--- config.mk ---
export PLATFORM = asap7
export DESIGN_NAME = bram_stream_reader
export DESIGN_NICKNAME = d
export VERILOG_FILES = /design/src/rtl/bram_stream_reader.sv
export SDC_FILE = /design/constraint.sdc
export NUM_CORES = 1
export LEC_CHECK = 0
export BUFFER_PORTS_ARGS = -buffer_cell BUFx2_ASAP7_75t_R
export CORE_MARGIN = 1.2
export CORE_UTILIZATION = 41
export CORNER = BC
export DETAILED_ROUTE_END_ITERATION = 8
export HOLD_SLACK_MARGIN = 12.0
export SLEW_MARGIN = 15
export SYNTH_ARGS = -nofsm -noshare
export SYNTH_HDL_FRONTEND = slang
export SYNTH_SLANG_ARGS = --single-unit
--- constraint.sdc ---
# times in ps, capacitances in fF
create_clock -name clk -period 360 [get_ports clk]
set_input_delay 18 -clock clk [delete_from_list [all_inputs] [get_ports clk]]
set_output_delay 18 -clock clk [all_outputs]
set_load 10 [all_outputs]
--- src/rtl/bram_stream_reader.sv ---
// Streams a contiguous, wrapping address range out of a 1-cycle-latency BRAM as a valid/ready stream.
// Optional macro BRAM_STREAM_PARITY_EN adds an m_parity output carried with each beat.
module bram_stream_reader #(
    parameter int DATA_W = 32,
    parameter int ADDR_W = 5
) (
    input  logic              clk,
    input  logic              rst,
    input  logic              start,
    input  logic [ADDR_W-1:0] base_addr,
    input  logic [ADDR_W:0]   length,
    output logic              busy,
    output logic              done,
    output logic              bram_ena,
    output logic              bram_wea,
    output logic [ADDR_W-1:0] bram_addr,
    output logic [DATA_W-1:0] bram_din,
    input  logic [DATA_W-1:0] bram_dout,
    output logic              m_valid,
    input  logic              m_ready,
    output logic [DATA_W-1:0] m_data,
    output logic              m_last
`ifdef BRAM_STREAM_PARITY_EN
    ,
    output logic              m_parity
`endif
);

    typedef enum logic [1:0] {IDLE, READ, DRAIN, DONE} state_t;

    state_t            state_reg;
    logic [ADDR_W-1:0] addr_reg;
    logic [ADDR_W:0]   rem_reg;
    logic              inflight_reg;
    logic              inflight_last_reg;
    logic [DATA_W-1:0] fifo_data_reg [2];
    logic              fifo_last_reg [2];
    logic              rd_ptr_reg;
    logic              wr_ptr_reg;
    logic [1:0]        count_reg;
`ifdef BRAM_STREAM_PARITY_EN
    logic              fifo_par_reg [2];
`endif

    logic       pop;
    logic       push;
    logic       issue;
    logic       last_issue;
    logic [2:0] pending;

    assign pop        = m_valid && m_ready;
    assign push       = inflight_reg;
    assign pending    = {1'b0, count_reg} + {2'b00, inflight_reg};
    // Allow a new read only if the skid FIFO can still absorb it after this cycle's pop.
    assign issue      = (state_reg == READ) && (pending < (3'd2 + {2'b00, pop}));
    assign last_issue = issue && (rem_reg == {{ADDR_W{1'b0}}, 1'b1});

    assign busy      = (state_reg != IDLE);
    assign done      = (state_reg == DONE);
    assign bram_ena  = issue;
    assign bram_wea  = 1'b0;
    assign bram_addr = addr_reg;
    assign bram_din  = '0;
    assign m_valid   = (count_reg != 2'd0);
    assign m_data    = fifo_data_reg[rd_ptr_reg];
    assign m_last    = fifo_last_reg[rd_ptr_reg];
`ifdef BRAM_STREAM_PARITY_EN
    assign m_parity  = fifo_par_reg[rd_ptr_reg];
`endif

    always_ff @(posedge clk or posedge rst) begin
        if (rst) begin
            state_reg         <= IDLE;
            addr_reg          <= '0;
            rem_reg           <= '0;
            inflight_reg      <= 1'b0;
            inflight_last_reg <= 1'b0;
            rd_ptr_reg        <= 1'b0;
            wr_ptr_reg        <= 1'b0;
            count_reg         <= 2'd0;
            for (int i = 0; i < 2; i++) begin
                fifo_data_reg[i] <= '0;
                fifo_last_reg[i] <= 1'b0;
`ifdef BRAM_STREAM_PARITY_EN
                fifo_par_reg[i]  <= 1'b0;
`endif
            end
        end else begin
            case (state_reg)
                IDLE: begin
                    if (start) begin
                        addr_reg  <= base_addr;
                        rem_reg   <= length;
                        state_reg <= (length == '0) ? DONE : READ;
                    end
                end
                READ: begin
                    if (issue) begin
                        addr_reg <= addr_reg + 1'b1;
                        rem_reg  <= rem_reg - 1'b1;
                        if (last_issue) begin
                            state_reg <= DRAIN;
                        end
                    end
                end
                DRAIN: begin
                    if (pop && m_last) begin
                        state_reg <= DONE;
                    end
                end
                default: state_reg <= IDLE;
            endcase

            inflight_reg      <= issue;
            inflight_last_reg <= last_issue;

            // Read data is valid the cycle after the issue; capture it then.
            if (push) begin
                fifo_data_reg[wr_ptr_reg] <= bram_dout;
                fifo_last_reg[wr_ptr_reg] <= inflight_last_reg;
`ifdef BRAM_STREAM_PARITY_EN
                fifo_par_reg[wr_ptr_reg]  <= ^bram_dout;
`endif
                wr_ptr_reg <= ~wr_ptr_reg;
            end
            if (pop) begin
                rd_ptr_reg <= ~rd_ptr_reg;
            end
            count_reg <= count_reg + {1'b0, push} - {1'b0, pop};
        end
    end

endmodule

### Word level (Yosys, flattened, before mapping)

Cells that the tools add are included.

* word-level logic and storage cells: 70
* bits in registers: 85
* input port bits: 47
* memories kept: 0
* bits in latches: 0
* bits in writable memories: 0
* ROM bits: 0

* magnitude comparators: 4
* equal/unequal tests: 8
* shifts and indexed selects: 0
* multipliers: 0
* reduce and logical (&&, ||, !) cells: 12
* div/mod/pow operators: 0
* $add $sub $neg: 6
* bitwise operators: 4
* multiplexer cells: 24

Operator list (count)
* $mux 32: 4
* $bwmux 64: 1
* $demux 32 s1: 1
* $mux 6: 2
* $pmux 6 s2: 1
* $mux 2: 5
* $mux 5: 2
* $pmux 5 s2: 1
* $ne 2x2->1 const B: 4
* $eq 6x1->1 const B: 1
* $logic_not 6->1: 1
* $pmux 2 s3: 1
* $reduce_bool 2->1: 3
* $sub 6x1->6 const B: 1
* $add 5x1->5 const B: 1
* $logic_and 1x1->1: 5
* $eq 2x2->1 const B: 2
* $ge 2x2->1 const B: 2
* $mux 1: 4
* $not 1->2: 2
* $reduce_and 4->1: 1
* $add 2x1->3: 1
* $add 2x1->3 const A: 1
* $lt 3x3->1: 1
* other kinds (9): 10

### Logic depth before layout (Yosys ltp)

Gate-level depths: netlist of the first run.

* depth in word-level cells: 9
* mapped depth: 7
* gate-level depth less buffers: 4

### Worst setup path after synthesis of the first run

Ideal clock, no wire load.

* path type: reg-to-reg
* from: register state_reg[0]
* to: register rem_reg[3]
* period minus slack after synthesis: 187.7 ps
* slack: 172.3 ps
* cell stages (with the launch flop): 7
* arrival time: 173.1 ps
* buffers on the path: 2
* required time: 345.3 ps
* cell sequence: DFFASRHQNx1 BUFx3 NAND2x1 OR2x2 BUFx3 AO32x1 AO22x2

* longest elaborated chain between the ends: 4

RTL lines
* start: declaration: RTL line 31 `state_t state_reg;`
* start signal: assignment: RTL line 94 `state_reg <= (length == '0) ? DONE : READ;`
* $eq 2x1->1: RTL line 55, 89
* $logic_and 1x1->1: RTL line 55 `assign issue = (state_reg == READ) && (pending < (3'd2 + {2'b00, pop}));`
* $ne 2x2->1 (no source line)
* $reduce_and 3->1 (no source line)
* end signal: assignment: RTL line 93 `rem_reg <= length;`
* end signal: assignment: RTL line 100 `rem_reg <= rem_reg - 1'b1;`
* end: declaration: RTL line 33 `logic [ADDR_W:0] rem_reg;`

Several ways; a longest one is shown, not always the timed one.
A chain may end at the register's enable or synchronous reset.

### Worst setup path after layout of the first run

* from: register state_reg[0]
* to: output port bram_ena

* longest elaborated chain between the ends: 2

RTL lines
* $eq 2x1->1: RTL line 55
* $logic_and 1x1->1: RTL line 55
* end: declaration: RTL line 14 `output logic bram_ena,`

No other way between the ends.

==> summary.txt, run 1 <==
Outcome = finished clean
Startpoint Class = flip-flop
Core area = 163 um2
Core Rows = 47
CP peak stage delay = 88 ps
TritonCTS Buffers = 9
Internal power = 1.53 mW
Synthesized cell area = 68.3 um2
Final max-slew violation count = 0
Routed wl M4 = 130 um
Drt wl/cell = 1.62 um
Period utilization = 0.799
CP Capture Type = primary output
First-pass GRT wire length = 2330 um
Worst VDD drop = 5860 uV
Setup TNS = 0 ps
Max Cap Viol = 0
Slew @ Worst Pin = 139 ps
CTS root buffer = BUFx4
Lkg Pwr = 45.6 nW
Sink Count = 85
FF-to-FF setup slack = 108 ps
Crit-path cells = INVx2 > AND2x2 > AND2x2 > BUFx2
Layout net count = 850
DR vias = 5399
Yosys Warn Count = 1
Power per standard cell area = 31200 nW/um2
Full die area = 234 um2
Placement Setup Slack = 121 ps
Final setup fails = 0
Worst-path clk slew = 19 ps
R2R Path Start = inflight_reg
Worst path slowest cell = DFFASRHQNx1
Wl on M2 = 559 um
Max frequency = 3480 MHz
Synth area leaders = DFFASRHQNx1, OA21x2, NAND2x1, BUFx2, INVx1
Tot Pwr = 2.87 mW
DRC = 0
Cts-stage hold buffer count = 150
Drt pass-1 iters = 4
Largest net degree at the start of global routing = 48
Worst setup path class = flip-flop to primary output
Most used cell, CP = AND2x2
Final-report hold violation count = 0
Yosys reg bits = 85
Async SR Flop Fraction = 1.00
Unrepaired setup endpoints after global routing = no
Overall Global Routing Usage = 0.0767
Post_cts resized = 0
Clk_skew = 3.05 ps
Initial Utilization = 0.419
Switching part of the total = 0.465
RD Place Congestion = 0.557
Worst R2R Path Depth = 5
Routed WL = 1460 um
Total gr overflow = 0
Max reg flops = 64
Worst-path fanout max = 18
Share of cells above drive strength 1 = 0.488
Worst Hold Launch = m_ready
H-tree Lvls = 3
Post-detail-place hpwl = 953 um
Routed length on M3 = 708 um
CTS tree = done
Synthesis-to-finish area growth = 34.4%
Ys flop type = DFFASRHQNx1
Final setup margin = 72.2 ps
Setup bufs post-CTS = 0
Sequential-to-total area share from yosys stat = 0.472
Synth cell types = 37
Boundary Pins = 122
Top sig layer = M5
Clock power frac = 0.089
Yosys top cell area share = 0.472
Deepest clock path buffer count = 2
P_sw = 1.33 mW
Avg Vias per Cell = 5.99
Die width = 15.3 um
Hold Path Sink = count_reg[1]
Avg Inst Size Synth = 0.140 um2
Worst-skew pair later-pin latency = 48 ps
PortBufs = 88
DRT antenna net count = 0
ANT cells = 0
Tmin final = 288 ps
Final hold slack = 14.1 ps
DRT iter0 DRCs = 125
Logic gate share of total power = 0.622
Die height = 15.3 um
Vias in the first global route = 5166
Reg2Reg Capture Point = fifo_data_reg[49]
WP data required = 342 ps
Hold depth = 5
Syn Inst Count = 487
Biggest area consumer among synthesized cells = DFFASRHQNx1
Slew margin rel. = 0.565
CP arrival = 270 ps
Hold crit path type = primary input to flip-flop
Register share of total power = 0.289
## cell usage after synthesis, types with 2 or more instances
cell type    instances
AO22x2               2
AO32x1               6
OAI21x1              4
NAND2x1            103
AND4x1               7
OR2x2                3
NOR2x1               4
XNOR2x2              3
DFFASRHQNx1         85
AO21x1               6
OA33x2               2
BUFx6f               4
BUFx3                6
OR4x1                5
AOI21x1              5
OA21x2             100
OAI22x1              3
AOI22x1              4
AND3x1               9
BUFx2               54
OR3x1                4
OA22x2               2
AO221x1              2
INVx1               49
AND2x2               3
## critical path, delay by kind of cell, from the launching register on
kind | cells | cell delay [ps]
flops | 1 | 88
buf+inv | 2 | 63
simple gates | 2 | 66
## metal layers
metal / up-vias / track usage
M7: - / 0
M6: 0 / 0
M5: 0 / 0.0284
M4: 77 / 0.0252
M3: 295 / 0.153
M2: 2950 / 0.169
M1: 2077 / -
## stage by stage
| stage | cell area [um2] | instances | utilization |
|---|---|---|---|
| floorplan | 73.3 | 603 | - |
| finish | 91.8 | 902 | 0.563 |
| detailed placement | 78.0 | 725 | 0.478 |
| CTS | 91.0 | 891 | 0.558 |
| global route | 91.8 | 902 | 0.563 |
| global placement | 78.0 | 725 | 0.478 |
## final cells by class
type                    instances  area [um2]
clock buffers                  13        1.74
clock inverters                 3       0.277
fillers                       908        71.3
inverters                      51        2.30
multi-input cells             284        28.6
flip-flops and latches         85        32.2
well taps                      94        2.74
tie cells                     118        5.16
repair buffers                254        18.8
## cells in the final DEF, fill, tap and decap left out, types with 2 or more instances in the layout
cell type    count
TIELOx1         33
OAI22x1          3
NOR2x1           4
BUFx3            2
BUFx4            9
TIEHIx1         85
INVx5            2
BUFx6f           3
XNOR2x2          3
INVx2            2
AND3x1           9
AND2x2           3
OA21x2         100
AO221x1          2
DFFASRHQNx1     85
OA33x2           2
AOI22x1          4
AOI21x1          5
BUFx2          249
NAND2x1        102
AO22x2           2
BUFx8            2
AND4x1           7
OA22x2           2
BUFx12           2
OR4x1            5
OAI21x1          4
OR2x2            3
OR3x1            4
INVx1           48
AO21x1           6
AO32x1           6
## cell families (layout without fill, tap and decap cells)
kind of cell / count (synthesis) / after routing / share of synthesized area
xor gates and xnor gates: 4 / 4 / 0.00940
AOI/OAI and AO/OA: 138 / 138 / 0.221
buffers and inverters: 116 / 321 / 0.109
and+or+nand+nor: 142 / 142 / 0.187
DFF: 85 / 85 / 0.472
other: 2 / 118 / 0.00128
## power by group through the flow
stage                     clock, mW  combinational, mW  sequential [mW]
after global placement            0               1.63            0.836
final                         0.255               1.78            0.828
after floorplan                   0               1.50            0.792
after global routing          0.272               1.85            0.841
after CTS                     0.260               1.78            0.828
after detailed placement          0               1.64            0.838
## how the worst max path moves through the flow
| stage | from | end | slack, ps | cells after the start |
|---|---|---|---|---|
| final | state_reg[0] | bram_ena | 72 | 4 |
| after floorplan | state_reg[0] | rem_reg[3] | 172 | 6 |
| after global placement | state_reg[0] | rem_reg[1] | 124 | 4 |
| after global routing | state_reg[0] | bram_ena | 64 | 4 |
| after CTS | state_reg[0] | bram_ena | 73 | 4 |
| after detailed placement | state_reg[0] | rem_reg[1] | 121 | 4 |
(Power assumes the default switching activity.)
==> inputs of run 2 (changes only) <==
--- a/config.mk
+++ b/config.mk
@@ -11,6 +11,7 @@
 export CORNER = BC
 export DETAILED_ROUTE_END_ITERATION = 8
 export HOLD_SLACK_MARGIN = 12.0
+export PLACE_DENSITY = 0.67
 export SLEW_MARGIN = 15
 export SYNTH_ARGS = -nofsm -noshare
 export SYNTH_HDL_FRONTEND = slang
==> constraint.sdc (replaced) <==
# times in ps, capacitances in fF
create_clock -name clk -period 252 [get_ports clk]
set_input_delay 12.6 -clock clk [delete_from_list [all_inputs] [get_ports clk]]
set_output_delay 12.6 -clock clk [all_outputs]
set_load 10 [all_outputs]
==> run 2 against run 1 <==
  * Count of clock-buffer cells in the layout down 2
  * Final cell count up 1.8%
  * Core utilization up 0.54 points
  * Cell area up 0.95%
  * Non-clock buffer count up 16
  * Via count about the same
  * Worst setup slack worse by 58 ps
==> summary.txt, run 2 (synthesis gave the netlist of run 1 again) <==
Tmin final = 238 ps
Post-detail-place hpwl = 943 um
Power per standard cell area = 44200 nW/um2
DRT iter0 DRCs = 94
Largest net degree at the start of global routing = 67
Hold crit path type = primary input to asynchronous set/reset pin
CTS tree = done
Total gr overflow = 0
Worst setup path class = flip-flop to primary output
Final-report hold violation count = 0
RD Place Congestion = 0.529
Reg2Reg Capture Point = rem_reg[2]
Slew margin rel. = 0.608
Synthesis-to-finish area growth = 35.7%
Share of cells above drive strength 1 = 0.498
Avg Vias per Cell = 5.88
Fin util = 0.568
Final hold slack = 6.40 ps
DR vias = 5396
Core Rows = 47
Worst path bufs/invs = 1
Vias in the first global route = 5262
DRC = 0
Final setup fails = 0
Initial Utilization = 0.419
Crit path from = state_reg[1]
CTS root buffer = BUFx4
Clk_skew = 3.42 ps
CP arrival = 225 ps
Max Cap Viol = 0
First-pass GRT wire length = 2360 um
Final cell count without fillers = 918
Post-placement cell count = 728
Overall Global Routing Usage = 0.0773
Max frequency = 4200 MHz
Startpoint Class = flip-flop
Worst path slowest cell = DFFASRHQNx1
CP peak stage delay = 77 ps
Worst-skew pair later-pin latency = 48 ps
PortBufs = 88
Final Instance Area = 92.6 um2
Setup TNS = 0 ps
Die height = 15.3 um
Deepest clock path buffer count = 2
CP Capture Type = primary output
Most used cell, CP = AND2x2
Lkg Pwr = 46.1 nW
Most frequent cells in the layout = BUFx2, NAND2x1, OA21x2, DFFASRHQNx1, TIEHIx1
WP data required = 239 ps
Number of stages on the worst setup path = 3
Sink Count = 85
Unrepaired setup endpoints after global routing = no
Core area = 163 um2
Worst-path clk slew = 20 ps
CP delay by family, top = flip-flops
Cell Area, Placed = 78.3 um2
Worst R2R Path Depth = 5
Worst-path fanout max = 13
Drt pass-1 iters = 4
ANT cells = 0
Full die area = 234 um2
DRT antenna net count = 0
Die width = 15.3 um
R2R Path Start = state_reg[1]
Crit-path cells = AND2x2 > AND2x2 > BUFx2
Max reg flops = 64
Final max-slew violation count = 0
Drt wl/cell = 1.59 um
Commonest non-fill, non-tap cell in the layout = BUFx2
Routed WL = 1460 um
TritonCTS Buffers = 9
Layout net count = 866
Period utilization = 0.944
H-tree Lvls = 3
Boundary Pins = 122
Slew @ Worst Pin = 125 ps
Outcome = finished clean
Worst setup endpoint = bram_ena
Worst VDD drop = 15800 uV
FF-to-FF setup slack = 34 ps
==> run 2: cell count changes in the layout (fill, tap and decap cells not counted) <==
cell	delta
INVx5	-1
BUFx3	+3
BUFx12	-2
BUFx2	+13
INVx4	+1
INVx3	+2
==> run 2: through the flow <==
| step | power (mW) | setup slack [ps] |
|---|---|---|
| after floorplan | 3.27 | 64.3 |
| after global placement | 3.53 | 57.9 |
| after detailed placement | 3.55 | 54.5 |
| after CTS | 4.08 | 12.3 |
| after global routing | 4.23 | 5.06 |
| final | 4.09 | 14.0 |
==> run 2: tightest hold or removal path, cell delays in order <==
cell	delay, ps
BUFx2	10
BUFx2	12
BUFx2	13
INVx2	5
BUFx3	29
==> run 2: where the power goes <==
| group | leakage [nW] | internal [mW] | switching, mW | total [mW] |
|---|---|---|---|---|
| Clock | 1.28 | 0.133 | 0.181 | 0.313 |
| Sequential | 10.3 | 0.913 | 0.248 | 1.16 |
| Combinational | 34.5 | 1.13 | 1.49 | 2.62 |
| Total | 46.1 | 2.18 | 1.92 | 4.09 |
==> run 2: timing repair <==
action | in CTS | in global routing
resized for setup | 0 | 0
hold buffers | 151 | 23
endpoints found under the hold margin | 165 | 98
setup endpoints to repair | 0 | 0
setup buffers | 0 | 0
==> run 2: final cells by class <==
cell class,instances,area [um2]
timing repair buffer,270,20.0
clock buffer,11,1.27
tap,94,2.74
inverter,51,2.30
tie,118,5.16
fill,874,70.5
sequential,85,32.2
multi-input combinational,284,28.6
clock inverter,5,0.408
==> run 2: worst min path at each step <==
stage / startpoint / endpoint / slack, ps / cells past startpoint
after global placement: base_addr[3] / bram_addr[3] / 29 / 3
after global routing: bram_dout[5] / fifo_data_reg[37] / 12 / 5
after floorplan: length[2] / rem_reg[2] / 16 / 2
after detailed placement: base_addr[3] / bram_addr[3] / 29 / 3
final: rst / bram_addr[0] / 6 / 5
after CTS: m_ready / count_reg[1] / -15 / 3
==> run 2: per-layer routing <==
layer  track usage  routed length, um
M2           0.167                511
M3           0.155                725
M4          0.0285                165
M5          0.0275                 61
M6               0                  0
M7               0                  0
==> inputs of run 3 (changes only) <==
--- a/config.mk
+++ b/config.mk
@@ -7,11 +7,11 @@
 export LEC_CHECK = 0
 export BUFFER_PORTS_ARGS = -buffer_cell BUFx2_ASAP7_75t_R
 export CORE_MARGIN = 1.2
-export CORE_UTILIZATION = 41
+export CORE_UTILIZATION = 42
 export CORNER = BC
 export DETAILED_ROUTE_END_ITERATION = 8
 export HOLD_SLACK_MARGIN = 12.0
-export PLACE_DENSITY = 0.67
+export PLACE_DENSITY = 0.68
 export SLEW_MARGIN = 15
 export SYNTH_ARGS = -nofsm -noshare
 export SYNTH_HDL_FRONTEND = slang
==> run 3 against run 2 <==
  * Largest power group unchanged
  * Via count about the same
  * Die area down 2.0%
  * First-iteration DRC count up 44%
  * Critical endpoint unchanged
  * Worst setup slack worse by 0.70 ps
  * Flip-flop and latch count unchanged
  * Critical path type unchanged
  * Final cell count down 0.44%
==> summary.txt, run 3 (synthesis gave the netlist of run 1 again) <==
Outcome = finished clean
RD Place Congestion = 0.525
Startpoint Class = flip-flop
Power per standard cell area = 44100 nW/um2
Sink Count = 85
Share of cells above drive strength 1 = 0.496
Final hold slack = 10.6 ps
First-pass GRT wire length = 2400 um
ANT cells = 0
TritonCTS Buffers = 9
Avg Vias per Cell = 5.90
Core area = 158 um2
Clk_skew = 2.65 ps
Final setup fails = 0
Setup TNS = 0 ps
Core Rows = 46
Initial Utilization = 0.433
Post-detail-place hpwl = 961 um
Worst-path fanout max = 13
DRT antenna net count = 0
Lkg Pwr = 46.3 nW
Final-report hold violation count = 0
Full die area = 229 um2
CP arrival = 226 ps
Largest net degree at the start of global routing = 86
Commonest non-fill, non-tap cell in the layout = BUFx2
Drt wl/cell = 1.62 um
CTS root buffer = BUFx4
Routed WL = 1480 um
Boundary Pins = 122
Total gr overflow = 0
Max Cap Viol = 0
Vias in the first global route = 5257
Max reg flops = 64
Die height = 15.1 um
Max frequency = 4190 MHz
DRT iter0 DRCs = 135
WP data required = 239 ps
DR vias = 5397
Worst-skew pair later-pin latency = 47 ps
Slew @ Worst Pin = 127 ps
Worst R2R Path Depth = 5
Period utilization = 0.947
Top sig layer = M5
Post-placement cell count = 728
Routed length on M3 = 722 um
DRC = 0
H-tree Lvls = 3
Setup bufs post-CTS = 0
CTS tree = done
Die width = 15.1 um
Final max-slew violation count = 0
CP Capture Type = primary output
Final cell count without fillers = 914
Hold crit path type = primary input to asynchronous set/reset pin
Routed wl M4 = 142 um
Slew margin rel. = 0.602
PortBufs = 88
Cts-stage hold buffer count = 149
Unrepaired setup endpoints after global routing = no
Drt pass-1 iters = 4
Most frequent cells in the layout = BUFx2, NAND2x1, OA21x2, DFFASRHQNx1, TIEHIx1
Worst VDD drop = 10700 uV
Wl on M2 = 549 um
Deepest clock path buffer count = 2
Post_cts resized = 0
FILL cells = 860
Overall Global Routing Usage = 0.0796
Tmin final = 239 ps
Synthesis-to-finish area growth = 35.7%
Worst-path clk slew = 18 ps
Worst setup path class = flip-flop to primary output
Layout net count = 866
[run 3: cell types whose count changed in the layout (fill, tap and decap cells not counted)]
cell and change:
INVx5 -1, INVx4 -1, BUFx3 -1, BUFx12 +1, BUFx6f +3, INVx3 -2
BUFx8 -1
[run 3: layer usage]
| layer | vias to the layer above | global-route usage |
|---|---|---|
| M7 | - | 0 |
| M5 | 0 | 0.0306 |
| M4 | 67 | 0.0270 |
| M1 | 2107 | - |
| M6 | 0 | 0 |
| M3 | 332 | 0.160 |
| M2 | 2891 | 0.172 |
[run 3: layout make-up]
class	instances	area [um2]	area share
multi-input combinational	284	28.6	0.308
sequential	85	32.2	0.348
clock buffer	13	1.47	0.0159
inverter	51	2.30	0.0249
tap	92	2.68	0.0290
clock inverter	1	0.0729	0.000787
timing repair buffer	270	20.2	0.218
tie	118	5.16	0.0557
[run 3: path summary, 6_finish.rpt]
| path | slack, ps | from | end |
|---|---|---|---|
| max in group asynchronous | 203 | rst | fifo_data_reg[35] |
| worst max register to register | 36 | state_reg[1] | bram_addr[4] |
| min in group clk | 14 | length[2] | rem_reg[2] |
| worst min register to register | 42 | rem_reg[4] | rem_reg[4] |
| worst max-delay path | 13 | state_reg[1] | bram_ena |
| worst min-delay path | 11 | rst | fifo_data_reg[25] |
[run 3: report_power, final]
part | switching (mW) | leakage [nW] | internal [mW]
combinational | 1.49 | 34.8 | 1.13
clock | 0.162 | 1.20 | 0.142
sequential | 0.250 | 10.3 | 0.914
total | 1.90 | 46.3 | 2.18
[run 3: per-stage QoR]
| stage | total power [mW] | area (um2) | worst slack (ps) | util |
|---|---|---|---|---|
| global placement | 3.54 | 78.6 | 60.0 | 0.499 |
| floorplan | 3.27 | 73.3 | 64.3 | - |
| CTS | 4.08 | 91.0 | 12.8 | 0.577 |
| finish | 4.09 | 92.7 | 13.3 | 0.588 |
| detailed placement | 3.56 | 78.6 | 55.3 | 0.499 |
| global route | 4.22 | 92.7 | 4.71 | 0.588 |
[run 3: critical path: stages, from the launching register on]
cell         delay (ps)
DFFASRHQNx1          77
AND2x2               47
AND2x2               26
BUFx2                26
